The PDK used here is IHP SG13G2 with a modified .lib file: the timing, capacitance and power values were changed, while the .lef, .gds and wire RC files are unchanged. All results below are for the modified .lib, and differ from what the original PDK gives.

$ cat src/rtl/ov7670_stream_gen.sv
// Synthetic OV7670-style camera source: pclk/href/vsync framing with an
// RGB565 byte stream of selectable test patterns, high byte first.
module ov7670_stream_gen #(
  parameter int H_ACTIVE    = 320,
  parameter int V_ACTIVE    = 240,
  parameter int H_BLANK     = 144,
  parameter int VSYNC_LINES = 3,
  parameter int V_BACK      = 17,
  parameter int V_FRONT     = 10
) (
  input  logic        clk,
  input  logic        reset,
  input  logic        enable,
  input  logic [1:0]  mode,
  input  logic [15:0] fixed_color,
  output logic        pclk,
  output logic        href,
  output logic        vsync,
  output logic [7:0]  data,
  output logic        busy,
  output logic        frame_done
);

  localparam logic [10:0] H_ACT2 = 11'(2 * H_ACTIVE);
  localparam logic [10:0] H_LAST = 11'(2 * H_ACTIVE + H_BLANK - 1);
  localparam logic [6:0]  BAR_LAST = 7'(H_ACTIVE / 8 - 1);

  typedef enum logic [2:0] {
    S_IDLE, S_VSYNC, S_VBACK, S_ACTIVE, S_VFRONT
  } state_t;

  // Zero-line phases are skipped at compile time.
  localparam state_t S_START = (VSYNC_LINES > 0) ? S_VSYNC :
                               (V_BACK > 0) ? S_VBACK : S_ACTIVE;
  localparam state_t S_LAST  = (V_FRONT > 0) ? S_VFRONT : S_ACTIVE;

  state_t      state, state_nx;
  logic [10:0] h_cnt;
  logic [9:0]  v_cnt;
  logic [9:0]  v_last;
  logic [6:0]  bar_px;
  logic [2:0]  bar_idx;
  logic [7:0]  frame_cnt;
  logic [1:0]  mode_q;
  logic [15:0] color_q;
  logic [15:0] pix;
  logic        tick, line_end, state_end, frame_end;

  assign tick      = pclk;
  assign line_end  = (h_cnt == H_LAST);
  assign state_end = line_end && (v_cnt == v_last);
  assign frame_end = state_end && (state == S_LAST);

  always_comb begin
    v_last = '0;
    unique case (state)
      S_VSYNC:  v_last = 10'(VSYNC_LINES - 1);
      S_VBACK:  v_last = 10'(V_BACK - 1);
      S_ACTIVE: v_last = 10'(V_ACTIVE - 1);
      S_VFRONT: v_last = 10'(V_FRONT - 1);
      default:  v_last = '0;
    endcase
  end

  always_ff @(posedge clk or posedge reset) begin
    if (reset) pclk <= 1'b0;
    else       pclk <= ~pclk;
  end

  always_ff @(posedge clk or posedge reset) begin
    if (reset) state <= S_IDLE;
    else       state <= state_nx;
  end

  always_comb begin
    state_nx = state;
    if (tick) begin
      if (state == S_IDLE) begin
        if (enable) state_nx = S_START;
      end else if (frame_end) begin
        state_nx = enable ? S_START : S_IDLE;
      end else if (state_end) begin
        unique case (state)
          S_VSYNC:  state_nx = (V_BACK > 0) ? S_VBACK : S_ACTIVE;
          S_VBACK:  state_nx = S_ACTIVE;
          S_ACTIVE: state_nx = S_VFRONT;
          default:  state_nx = S_IDLE;
        endcase
      end
    end
  end

  always_ff @(posedge clk or posedge reset) begin
    if (reset) begin
      h_cnt      <= '0;
      v_cnt      <= '0;
      bar_px     <= '0;
      bar_idx    <= '0;
      frame_cnt  <= '0;
      mode_q     <= '0;
      color_q    <= '0;
      frame_done <= 1'b0;
    end else begin
      frame_done <= tick && frame_end;
      if (tick) begin
        if (state == S_IDLE || line_end) begin
          h_cnt   <= '0;
          bar_px  <= '0;
          bar_idx <= '0;
        end else begin
          h_cnt <= h_cnt + 11'd1;
          // bar position tracks pixel boundaries so no divider is needed
          if (h_cnt[0] && h_cnt < H_ACT2) begin
            if (bar_px == BAR_LAST) begin
              bar_px  <= '0;
              bar_idx <= bar_idx + 3'd1;
            end else begin
              bar_px <= bar_px + 7'd1;
            end
          end
        end
        if (state == S_IDLE || state_end) v_cnt <= '0;
        else if (line_end)                v_cnt <= v_cnt + 10'd1;
        if ((state == S_IDLE || frame_end) && enable) begin
          mode_q  <= mode;
          color_q <= fixed_color;
        end
        if (frame_end) frame_cnt <= frame_cnt + 8'd1;
      end
    end
  end

  always_comb begin
    pix = '0;
    unique case (mode_q)
      2'd0: begin
        unique case (bar_idx)
          3'd0: pix = 16'hFFFF;
          3'd1: pix = 16'hFFE0;
          3'd2: pix = 16'h07FF;
          3'd3: pix = 16'h07E0;
          3'd4: pix = 16'hF81F;
          3'd5: pix = 16'hF800;
          3'd6: pix = 16'h001F;
          default: pix = 16'h0000;
        endcase
      end
      2'd1: pix = {h_cnt[9:5], v_cnt[7:2], frame_cnt[4:0]};
      2'd2: pix = (h_cnt[4] ^ v_cnt[3]) ? 16'hFFFF : 16'h0000;
      default: pix = color_q;
    endcase
  end

  always_comb begin
    href  = (state == S_ACTIVE) && (h_cnt < H_ACT2);
    vsync = (state == S_VSYNC);
    busy  = (state != S_IDLE);
    data  = '0;
    if (href) data = h_cnt[0] ? pix[7:0] : pix[15:8];
  end

endmodule

$ cat config.mk
export PLATFORM = ihp-sg13g2
export DESIGN_NAME = ov7670_stream_gen
export DESIGN_NICKNAME = d
export VERILOG_FILES = /design/src/rtl/ov7670_stream_gen.sv
export SDC_FILE = /design/constraint.sdc
export NUM_CORES = 1
export LEC_CHECK = 0
export BUFFER_PORTS_ARGS = -buffer_cell sg13g2_buf_2
export CAP_MARGIN = 20
export CORE_ASPECT_RATIO = 0.6
export CORE_UTILIZATION = 50
export DETAILED_ROUTE_END_ITERATION = 8
export LIB_FILES = /design/modified/sg13g2_stdcell_typ_1p20V_25C.lib
export PLACE_DENSITY = 0.78
export SKIP_LAST_GASP = 1
export SLEW_MARGIN = 10
export SYNTH_ARGS = -nofsm -noshare
export SYNTH_HDL_FRONTEND = slang
export SYNTH_SLANG_ARGS = --single-unit
$ cat constraint.sdc
create_clock -name clk -period 2.3 [get_ports clk]
set_input_delay 0.345 -clock clk [delete_from_list [all_inputs] [get_ports clk]]
set_output_delay 0.345 -clock clk [all_outputs]
set_load 0.1 [all_outputs]
$ cat ihp-sg13g2_excerpts/config.mk
# From ihp-sg13g2/config.mk (excerpt)
# A value set with ?= is a default, which the design's own settings replace.
export DONT_USE_CELLS += \
sg13g2_lgcp_1 \
sg13g2_sighold \
sg13g2_slgcp_1 \
sg13g2_dfrbp_2
export IO_PLACER_V ?= Metal2
export IO_PLACER_H ?= Metal3
export CORE_MARGIN ?= 17.5
export PLACE_DENSITY ?= 0.65
export MIN_ROUTING_LAYER    ?= Metal2
export MAX_ROUTING_LAYER    ?= Metal5
$ cat ihp-sg13g2_excerpts/tech.lef
# From ihp-sg13g2/lef/sg13g2_tech.lef (excerpt)
LAYER Metal1
  TYPE ROUTING ;
  DIRECTION HORIZONTAL ;
  PITCH 0.42 ;
  WIDTH 0.16 ;
END Metal1
LAYER Metal2
  TYPE ROUTING ;
  DIRECTION VERTICAL ;
  PITCH 0.48 ;
  WIDTH 0.20 ;
END Metal2
LAYER Metal3
  TYPE ROUTING ;
  DIRECTION HORIZONTAL ;
  PITCH 0.42 ;
  WIDTH 0.20 ;
END Metal3
LAYER Metal4
  TYPE ROUTING ;
  DIRECTION VERTICAL ;
  PITCH 0.48 ;
  WIDTH 0.20 ;
END Metal4
LAYER Metal5
  TYPE ROUTING ;
  DIRECTION HORIZONTAL ;
  PITCH 0.42 ;
  WIDTH 0.20 ;
END Metal5
# From ihp-sg13g2/lef/sg13g2_stdcell.lef (excerpt)
SITE CoreSite
  CLASS CORE ;
  SIZE 0.48 BY 3.78 ;
END CoreSite
$ cat ihp-sg13g2_excerpts/setRC.tcl
# From ihp-sg13g2/setRC.tcl (excerpt)
# kohm/um and pF/um, for estimates until the routed wires are extracted.
set_layer_rc -layer Metal2 -resistance 2.53519E-03 -capacitance 1.69121E-04
set_layer_rc -layer Metal3 -resistance 1.54329E-03 -capacitance 1.82832E-04
set_layer_rc -layer Metal4 -resistance 6.31424E-04 -capacitance 1.66454E-04
set_layer_rc -layer Metal5 -resistance 6.84051E-04 -capacitance 8.57431E-05
set_wire_rc -signal -resistance 2.07259E-03 -capacitance 1.73072E-04
set_wire_rc -clock -resistance 2.48603E-03 -capacitance 1.44812E-04
$ cat ihp-sg13g2_excerpts/modified/cells.lib
/* modified .lib: these are not the original PDK's values */
/* An excerpt, not the whole library; the values are the modified ones that the flow read. It holds,
   for a selection of cell families, the type with the most total area after synthesis. It also
   covers part of the worst setup path after synthesis. Delay tables are given for some arcs of that
   path, cut to the rows and columns near its slews and loads. Where several tables fit an arc's
   edges, the slowest sets its delay; tables that set no delay on this path are left out. Further
   tables are examples, with their first few index points only. Everything else is left out. */
/* /design/modified/sg13g2_stdcell_typ_1p20V_25C.lib (modified) */
library (sg13g2_stdcell_typ_1p20V_25C) {
  delay_model : table_lookup;
  capacitive_load_unit (1,pf);
  leakage_power_unit : "1pW";
  time_unit : "1ns";
  voltage_unit : "1V";
  nom_voltage : 1.2;
  power_lut_template (POWER_7x7ds1) {
    variable_1 : input_transition_time;
    variable_2 : total_output_net_capacitance;
  }
  lu_table_template (TIMING_DELAY_7x7ds1) {
    variable_1 : input_net_transition;
    variable_2 : total_output_net_capacitance;
  }
  power_lut_template (passive_POWER_7x1ds1) {
    variable_1 : input_transition_time;
  }
  cell (sg13g2_a21oi_1) {
    area : 9.072;
    cell_leakage_power : 67.5414;
    pin (Y) {
      direction : "output";
      function : "!((A1*A2)+B1)";
      timing () {
        related_pin : "A2";
        timing_sense : negative_unate;
        timing_type : combinational;
        cell_rise (TIMING_DELAY_7x7ds1) {
          index_1 ("0.0186, 0.0966, 0.174");
          index_2 ("0.039, 0.0648, 0.108");
          values ( \
            "0.334926, 0.515714, 0.81777", \
            "0.375251, 0.555978, 0.858505", \
            "0.40999, 0.59092, 0.893497" \
          );
        }
      }
    }
    pin (A1) {
      direction : "input";
      capacitance : 0.00283308;
      rise_capacitance : 0.00280676;
      fall_capacitance : 0.0028594;
    }
    pin (A2) {
      direction : "input";
      capacitance : 0.00286652;
      rise_capacitance : 0.00291007;
      fall_capacitance : 0.00282297;
    }
    pin (B1) {
      direction : "input";
      capacitance : 0.00270559;
      rise_capacitance : 0.00277187;
      fall_capacitance : 0.00263932;
    }
  }
  cell (sg13g2_and2_1) {
    area : 9.072;
    cell_leakage_power : 68.805;
    pin (X) {
      direction : "output";
      function : "(A*B)";
      timing () {
        related_pin : "A";
        timing_sense : positive_unate;
        timing_type : combinational;
        cell_rise (TIMING_DELAY_7x7ds1) {
          index_1 ("0.0186, 0.0966, 0.174");
          index_2 ("0.001, 0.0234");
          values ( \
            "0.123313, 0.251253", \
            "0.183186, 0.312936", \
            "0.222476, 0.353763" \
          );
        }
      }
    }
    pin (A) {
      direction : "input";
      capacitance : 0.00213575;
      rise_capacitance : 0.00213727;
      fall_capacitance : 0.00213422;
    }
    pin (B) {
      direction : "input";
      capacitance : 0.00213034;
      rise_capacitance : 0.00217518;
      fall_capacitance : 0.0020855;
    }
  }
  cell (sg13g2_buf_1) {
    area : 7.2576;
    cell_leakage_power : 81.6346;
    pin (X) {
      direction : "output";
      function : "A";
      timing () {
        related_pin : "A";
        timing_sense : positive_unate;
        timing_type : combinational;
        cell_rise (TIMING_DELAY_7x7ds1) {
          index_1 ("0.0186, 0.0966, 0.174");
          index_2 ("0.039, 0.0648, 0.108, 0.18");
          values ( \
            "0.227214, 0.330071, 0.501886, 0.788242", \
            "0.275811, 0.378507, 0.550584, 0.836802", \
            "0.30651, 0.409379, 0.581226, 0.867877" \
          );
        }
      }
    }
    pin (A) {
      direction : "input";
      capacitance : 0.00194652;
      rise_capacitance : 0.00197175;
      fall_capacitance : 0.00192128;
    }
  }
  cell (sg13g2_dfrbpq_1) {
    area : 48.9888;
    cell_leakage_power : 490.095;
    pin (Q) {
      direction : "output";
      function : "IQ";
      timing () {
        related_pin : "CLK";
        timing_sense : non_unate;
        timing_type : rising_edge;
        cell_rise (TIMING_DELAY_7x7ds1) {
          index_1 ("0.0186, 0.0966");
          index_2 ("0.001, 0.0234");
          values ( \
            "0.175069, 0.248143", \
            "0.217149, 0.290866" \
          );
        }
      }
    }
    pin (CLK) {
      direction : "input";
      capacitance : 0.00293586;
      rise_capacitance : 0.00314751;
      fall_capacitance : 0.00268893;
      internal_power () {
        rise_power (passive_POWER_7x1ds1) {
          index_1 ("0.0186, 0.0966, 0.174");
          values ( \
            "0.0154655, 0.0149247, 0.0149617" \
          );
        }
      }
    }
    pin (D) {
      direction : "input";
      capacitance : 0.0015048;
      rise_capacitance : 0.0014941;
      fall_capacitance : 0.0015155;
    }
    pin (RESET_B) {
      direction : "input";
      capacitance : 0.00539186;
      rise_capacitance : 0.00540239;
      fall_capacitance : 0.00538308;
    }
    ff (IQ,IQN) {
      clear : "RESET_B'";
      clocked_on : "CLK";
      next_state : "D";
    }
  }
  cell (sg13g2_inv_1) {
    area : 5.4432;
    cell_leakage_power : 28.3514;
    pin (Y) {
      direction : "output";
      function : "!(A)";
      timing () {
        related_pin : "A";
        timing_sense : negative_unate;
        timing_type : combinational;
        cell_rise (TIMING_DELAY_7x7ds1) {
          index_1 ("0.0186, 0.0966, 0.174");
          index_2 ("0.001, 0.0234, 0.039");
          values ( \
            "0.0230325, 0.0950845, 0.143513", \
            "0.0446134, 0.142664, 0.193023", \
            "0.0553944, 0.180354, 0.236585" \
          );
        }
      }
    }
    pin (A) {
      direction : "input";
      capacitance : 0.00255203;
      rise_capacitance : 0.00259809;
      fall_capacitance : 0.00250598;
    }
  }
  cell (sg13g2_mux2_1) {
    area : 18.144;
    cell_leakage_power : 209.388;
    pin (X) {
      direction : "output";
      function : "(!S*A0)+(S*A1)";
      internal_power () {
        related_pin : "S";
        rise_power (POWER_7x7ds1) {
          index_1 ("0.0186, 0.0966, 0.174");
          index_2 ("0.001, 0.0234");
          values ( \
            "0.00916754, 0.00955194", \
            "0.00907528, 0.0094402", \
            "0.00904377, 0.00933718" \
          );
        }
      }
    }
    pin (A0) {
      direction : "input";
      capacitance : 0.00308641;
      rise_capacitance : 0.00313354;
      fall_capacitance : 0.00303927;
    }
    pin (A1) {
      direction : "input";
      capacitance : 0.00320192;
      rise_capacitance : 0.00324886;
      fall_capacitance : 0.00315498;
    }
    pin (S) {
      direction : "input";
      capacitance : 0.00560584;
      rise_capacitance : 0.00565721;
      fall_capacitance : 0.00555447;
    }
  }
  cell (sg13g2_mux4_1) {
    area : 38.1024;
    pin (X) {
      direction : "output";
      function : "(A0*(!S0*!S1))+(A1*(S0*!S1))+(A2*(!S0*S1))+(A3*(S0*S1))";
      timing () {
        related_pin : "S0";
        timing_sense : negative_unate;
        timing_type : combinational;
        when : "(A2 * !A3 * S1)";
        cell_fall (TIMING_DELAY_7x7ds1) {
          index_1 ("0.3294, 0.6408");
          index_2 ("0.001, 0.0234");
          values ( \
            "0.510579, 0.64908", \
            "0.606075, 0.745037" \
          );
        }
      }
    }
    pin (A0) {
      direction : "input";
      capacitance : 0.00308846;
      rise_capacitance : 0.00313673;
      fall_capacitance : 0.0030402;
    }
    pin (A1) {
      direction : "input";
      capacitance : 0.00306331;
      rise_capacitance : 0.00310861;
      fall_capacitance : 0.00301802;
    }
    pin (A2) {
      direction : "input";
      capacitance : 0.00308697;
      rise_capacitance : 0.00313331;
      fall_capacitance : 0.00304062;
    }
    pin (A3) {
      direction : "input";
      capacitance : 0.00315552;
      rise_capacitance : 0.00320056;
      fall_capacitance : 0.00311046;
    }
    pin (S0) {
      direction : "input";
      capacitance : 0.00915615;
      rise_capacitance : 0.010912;
      fall_capacitance : 0.00740026;
    }
    pin (S1) {
      direction : "input";
      capacitance : 0.00557004;
      rise_capacitance : 0.00563136;
      fall_capacitance : 0.00550871;
    }
  }
  cell (sg13g2_nand2_1) {
    area : 7.2576;
    cell_leakage_power : 66.6214;
    pin (Y) {
      direction : "output";
      function : "!(A*B)";
      timing () {
        related_pin : "A";
        timing_sense : negative_unate;
        timing_type : combinational;
        cell_rise (TIMING_DELAY_7x7ds1) {
          index_1 ("0.0186, 0.0966");
          index_2 ("0.001, 0.0234, 0.039");
          values ( \
            "0.0304421, 0.116393, 0.174329", \
            "0.0585655, 0.173547, 0.23355" \
          );
        }
      }
    }
    pin (A) {
      direction : "input";
      capacitance : 0.00360741;
      rise_capacitance : 0.00365955;
      fall_capacitance : 0.00355528;
    }
    pin (B) {
      direction : "input";
      capacitance : 0.00372265;
      rise_capacitance : 0.00387004;
      fall_capacitance : 0.00357525;
    }
  }
  cell (sg13g2_nor2_1) {
    area : 7.2576;
    cell_leakage_power : 63.0219;
    pin (Y) {
      direction : "output";
      function : "!(A+B)";
      timing () {
        related_pin : "A";
        timing_sense : negative_unate;
        timing_type : combinational;
        cell_rise (TIMING_DELAY_7x7ds1) {
          index_1 ("0.0186, 0.0966");
          index_2 ("0.001, 0.0234");
          values ( \
            "0.0427869, 0.176375", \
            "0.0669228, 0.208121" \
          );
        }
      }
    }
    pin (A) {
      direction : "input";
      capacitance : 0.00297987;
      rise_capacitance : 0.00295194;
      fall_capacitance : 0.0030078;
    }
    pin (B) {
      direction : "input";
      capacitance : 0.00286068;
      rise_capacitance : 0.00293291;
      fall_capacitance : 0.00278843;
    }
  }
  cell (sg13g2_o21ai_1) {
    area : 9.072;
    cell_leakage_power : 81.0496;
    pin (Y) {
      direction : "output";
      function : "!((A1+A2)*B1)";
      timing () {
        related_pin : "A1";
        timing_sense : negative_unate;
        timing_type : combinational;
        cell_rise (TIMING_DELAY_7x7ds1) {
          index_1 ("0.0186, 0.0966, 0.174");
          index_2 ("0.001, 0.0234, 0.039");
          values ( \
            "0.0761993, 0.254935, 0.377322", \
            "0.108697, 0.291876, 0.414586", \
            "0.129828, 0.323492, 0.446651" \
          );
        }
      }
    }
    pin (A1) {
      direction : "input";
      capacitance : 0.003911;
      rise_capacitance : 0.00401845;
      fall_capacitance : 0.00380355;
    }
    pin (A2) {
      direction : "input";
      capacitance : 0.0038751;
      rise_capacitance : 0.00409195;
      fall_capacitance : 0.00365825;
    }
    pin (B1) {
      direction : "input";
      capacitance : 0.00372317;
      rise_capacitance : 0.00382756;
      fall_capacitance : 0.00361878;
    }
  }
  cell (sg13g2_or4_1) {
    area : 14.5152;
    cell_leakage_power : 79.4298;
    pin (X) {
      direction : "output";
      function : "(A+B+C+D)";
      timing () {
        related_pin : "A";
        timing_sense : positive_unate;
        timing_type : combinational;
        cell_rise (TIMING_DELAY_7x7ds1) {
          index_1 ("0.0186, 0.0966, 0.174");
          index_2 ("0.001, 0.0234");
          values ( \
            "0.120914, 0.245572", \
            "0.198028, 0.322411", \
            "0.251314, 0.377908" \
          );
        }
      }
    }
    pin (A) {
      direction : "input";
      capacitance : 0.0024067;
      rise_capacitance : 0.00241895;
      fall_capacitance : 0.00239445;
    }
    pin (B) {
      direction : "input";
      capacitance : 0.00232235;
      rise_capacitance : 0.00235499;
      fall_capacitance : 0.00228972;
    }
    pin (C) {
      direction : "input";
      capacitance : 0.00229188;
      rise_capacitance : 0.00233929;
      fall_capacitance : 0.00224448;
    }
    pin (D) {
      direction : "input";
      capacitance : 0.00221553;
      rise_capacitance : 0.00231251;
      fall_capacitance : 0.00211855;
    }
  }
  cell (sg13g2_xor2_1) {
    area : 14.5152;
    cell_leakage_power : 92.4085;
    pin (X) {
      direction : "output";
      function : "(A^B)";
      timing () {
        related_pin : "A";
        timing_sense : non_unate;
        timing_type : combinational;
        cell_rise (TIMING_DELAY_7x7ds1) {
          index_1 ("0.0186, 0.0966, 0.174");
          index_2 ("0.001, 0.0234");
          values ( \
            "0.0974855, 0.316507", \
            "0.144984, 0.371453", \
            "0.174051, 0.417706" \
          );
        }
      }
      internal_power () {
        related_pin : "B";
        rise_power (POWER_7x7ds1) {
          index_1 ("0.0186, 0.0966, 0.174");
          index_2 ("0.001, 0.0234");
          values ( \
            "0.00771841, 0.00726362", \
            "0.00696148, 0.00690118", \
            "0.00679242, 0.00681542" \
          );
        }
      }
    }
    pin (A) {
      direction : "input";
      capacitance : 0.00608999;
      rise_capacitance : 0.00616247;
      fall_capacitance : 0.00601749;
    }
    pin (B) {
      direction : "input";
      capacitance : 0.00544375;
      rise_capacitance : 0.00552978;
      fall_capacitance : 0.00535772;
    }
  }
}
# results with the modified .lib
Use of the excerpt's cells after synthesis

Cells by type:

| cell type        | count | area of all instances (µm²) |
|---|---|---|
| dfrbpq_1         | 59    | 2890.3 |
| mux2_1           | 20    | 362.9 |
| xor2_1           | 24    | 348.4 |
| mux4_1           | 8     | 304.8 |
| nand2_1          | 38    | 275.8 |
| a21oi_1          | 28    | 254.0 |
| nor2_1           | 30    | 217.7 |
| o21ai_1          | 10    | 90.7 |
| buf_1            | 9     | 65.3 |
| inv_1            | 9     | 49.0 |
| and2_1           | 5     | 45.4 |
| or4_1            | 2     | 29.0 |
| other types (20) | 82    | 923.5 |
| all cells        | 324   | 5856.8 |

Slew, load and delay along the worst setup path after synthesis

OpenSTA, ideal clock, no wires.

Path type: register to output
Launch clock arrival: 0.0000 ns

Arc by arc:

| cell type | arc      | edge in and out | input transition (ns) | output load (pF) | arc delay (ns) | arrival at the output (ns) |
|---|---|---|---|---|---|---|
| dfrbpq_1  | CLK -> Q | rise -> rise    | 0.0000                | 0.0020           | 0.1682         | 0.1682 |
| buf_1     | A -> X   | rise -> rise    | 0.0234                | 0.0944           | 0.4509         | 0.6191 |
| mux4_1    | S0 -> X  | rise -> fall    | 0.5582                | 0.0028           | 0.5920         | 1.2112 |
| a21oi_1   | A2 -> Y  | fall -> rise    | 0.0865                | 0.1000           | 0.7972         | 2.0084 |

Arrival time: 2.0084 ns
Required time: 1.9550 ns
Path slack: -0.0534 ns

# results with the modified .lib
==> summary.txt <==
Flow run
  • Number of max-cap violations: 0

GRT
  • Via count of the first global-routing pass: 2776
  • Final global-route overflow total: 0
  • Overall track demand over capacity in global routing: 7.75%
  • Maximum number of pins on one net before global-route repair: 17
  • Wire length of the first global-routing pass: 17800 µm
  • Number of antenna violations at the first check in global routing: 0

Clock tree
  • Clock slew at reported path FFs: 0.04 ns
  • Post-cts hold buffer count: 0
  • Maximum count of clock buffers along a single path: 2
  • H-tree depth: 4
  • Clock tree from TritonCTS: built
  • Number of buffers created by CTS: 17
  • TritonCTS sink count: 59
  • Clock latency at the later pin of the worst-skew pair: 0.42 ns
  • Clock root buffer: sg13g2_buf_8

Yosys
  • Area contributors post-synth: sg13g2_dfrbpq_1, sg13g2_mux2_1, sg13g2_xor2_1
  • Cell type contributing the most total cell area after synthesis: sg13g2_dfrbpq_1
  • Number of cells produced by synthesis: 324
  • Number of register bits inferred by synthesis: 59
  • Most frequent cell after synthesis: sg13g2_dfrbpq_1
  • Seq/Total Area, Yosys: 49.4%
  • Number of distinct standard cells referenced by the synthesized netlist: 32
  • Post-synth design cell area: 5860 µm²
  • Most instantiated cells after synthesis: sg13g2_dfrbpq_1, sg13g2_nand2_1, sg13g2_nor2_1
  • Number of nets in the synthesized netlist: 345
  • Number of warnings issued by yosys: 1
  • Most used flip-flop cell after synthesis: sg13g2_dfrbpq_1
  • Top-area cell type share of the netlist area: 49.4%
  • Synthesized area divided by synthesized cell count: 18.1 µm²

Detailed routing
  • Count of unresolved DRC violations after routing: 0
  • Uppermost metal layer occupied by signal nets: Metal4
  • Via count: 2684
  • Metal4 wire len: 304 µm
  • Routed Metal2 length: 5790 µm
  • Routed Antenna Nets: 0
  • Metal3 Routed Length: 5580 µm
  • First-pass detailed-route iteration total: 4
  • Number of design-rule violations left by the first detailed-router iteration: 142
  • Total Wirelength: 11700 µm
  • Vias per cell: 6.44
  • Routed length per placed instance: 28.0 µm

Cells and area
  • Layout area overhead: 26.4%
  • Proportion of layout cells with a drive suffix above 1: 21.1%
  • Post-layout net count: 435
  • Non-Filler Cell Area, Final: 7400 µm²
  • Inserted Diodes: 0
  • Final instance count without filler cells: 417
  • Post-layout util: 67.0%

Timing
  • Max-fanout violation count: 1
  • Maximum achievable frequency: 0.447 GHz
  • Max-slew headroom: 84.4%
  • Final-report setup violation count: 0
  • Part of the cycle the worst path needs: 97.2%
  • Final hold violation count: 0
  • Smallest hold slack: 0.220 ns
  • Setup_tns: 0 ns
  • Setup repair after global routing missed its margin: true
  • Slew of the pin with the lowest slew margin: 0.392 ns
  • Clock skew after layout: 0.00502 ns
  • Number of pins exceeding their max-slew limit in the final report: 0
  • Crit path time final: 2.24 ns

Setup path
  • Maximum fanout count along the critical path: 5
  • Crit path kind: reg -> reg
  • Critical Path Sink Type: flop
  • R2R Setup Slk: 0.06 ns
  • Source of the worst register-to-register timing path: h_cnt[1]
  • R2r worst-path depth: 7
  • Worst r2r dst: h_cnt[9]
  • Signal arrival time at the worst endpoint: 2.51 ns
  • Type of origin of the critical path: flop
  • Data required time at the worst endpoint: 2.58 ns

Worst hold path
  • Worst Hold Path EP: color_q[7]
  • Hold Path Cell Cnt: 2
  • Type of the tightest min-delay check: in -> reg
  • Hold wc startpoint: fixed_color[7]

Pwr
  • Power Density: 435 nW/µm²
  • Maximum vdd ir drop: 0.00741 V
  • Leakage power total: 178 nW

Floorplan
  • Die width: 175 µm
  • Count of inserted tapcells: 0
  • Area of the core: 11000 µm²
  • Initial standard-cell utilization of the core: 53.0%
  • Ports placed on the boundary: 34
  • Placement row count: 21
  • Overall die height: 119 µm
  • Area of the die: 20800 µm²

Placement
  • HPWL after detailed placement: 8390 µm
  • Final estimated routing congestion in global placement: 0.506
  • Standard cell area after detailed placement: 6300 µm²
  • Post-placement cell count: 386
  • # port buffers: 33

Status
  • Outcome: finished with violations
  • Violations in the final reports: fanout limit
[per-stage QoR]
step	setup WS [ns]	power, mW
6_report	0.0645	3.22
5_1_grt	-0.0452	3.28
4_1_cts	0.00799	3.23
3_5_place_dp	0.0511	1.97
3_3_place_gp	0.137	1.97
2_1_floorplan	-0.0534	1.95
[routing by layer]
layer / vias up / global-route usage [%]
Metal3: 65 / 13.4
Metal4: 0 / 0.0449
Metal2: 1258 / 18.1
Metal1: 1361 / -
Metal5: - / 0
[repair_timing]
item,CTS,global route
pin swaps,0,8
resized for setup,15,30
setup buffers,2,7
setup endpoints to repair,9,40
[how the worst max path moves through the flow]
stage                          from          end  slack [ns]  depth (start not counted)
after global routing       state[0]      data[3]       -0.05                          6
after detailed placement   v_cnt[3]  color_q[13]        0.05                          7
final                      h_cnt[1]     h_cnt[9]        0.06                          7
after global placement     h_cnt[2]    h_cnt[10]        0.14                          7
after floorplan           mode_q[1]      data[0]       -0.05                          3
after CTS                 mode_q[0]      data[4]       0.008                          6
[report_power, final]
group	total, mW	internal [mW]	switching (mW)
Sequential	1.92	1.92	0
Clock	1.28	0.902	0.379
Combinational	0.0272	0.00871	0.0184
Total	3.22	2.83	0.397
[placed cells by master, fill, tap and decap left out, types with 3 or more instances in the layout]
cell type | Yosys | routed
sg13g2_buf_1 | 9 | 39
sg13g2_a21oi_2 | 0 | 3
sg13g2_inv_1 | 9 | 9
sg13g2_and2_1 | 5 | 4
sg13g2_buf_4 | 1 | 7
sg13g2_nand2b_1 | 6 | 6
sg13g2_nand3_1 | 20 | 20
sg13g2_nand2_1 | 38 | 38
sg13g2_mux4_1 | 8 | 8
sg13g2_xor2_1 | 24 | 24
sg13g2_o21ai_1 | 10 | 10
sg13g2_mux2_1 | 20 | 20
sg13g2_a21oi_1 | 28 | 25
sg13g2_nor2_2 | 2 | 5
sg13g2_a21o_1 | 4 | 3
sg13g2_xnor2_1 | 8 | 8
sg13g2_dfrbpq_1 | 59 | 59
sg13g2_nor2_1 | 30 | 27
sg13g2_buf_8 | 1 | 10
sg13g2_nor3_1 | 6 | 6
sg13g2_buf_2 | 5 | 38
sg13g2_nor4_1 | 4 | 3
sg13g2_buf_16 | 1 | 16
sg13g2_nand4_1 | 8 | 8
[critical path: stages (launching register included)]
cell,delay (ns)
sg13g2_dfrbpq_1,0.26
sg13g2_and3_2,0.37
sg13g2_and3_1,0.33
sg13g2_and2_1,0.28
sg13g2_and4_2,0.44
sg13g2_nand2_1,0.14
sg13g2_xor2_1,0.21
sg13g2_nor2_1,0.07
[registers in the layout (all words and copies together) (netlist names)]
register and flops:
state 3, mode_q 2, h_cnt 11, bar_px 7, bar_idx 3, v_cnt 10
frame_done 1, color_q 16, pclk 1, frame_cnt 5
[cell type report]
| type | instances | area, µm² |
|---|---|---|
| clock buffers | 22 | 822 |
| flip-flops and latches | 59 | 2890 |
| inverters | 9 | 49.0 |
| fillers | 491 | 3650 |
| multi-input cells | 239 | 2770 |
| repair buffers | 88 | 869 |
[logic make-up after synthesis]
kind of cell | after synthesis | share of synthesized area (%)
AND/OR/NAND/NOR | 134 | 19.8
flip-flops | 59 | 49.4
AO/OA/AOI/OAI | 45 | 7.37
XOR/XNOR | 32 | 7.93
multiplexers | 28 | 11.4
buffers and inverters | 26 | 4.15
Power figures use the tool's default switching activity.
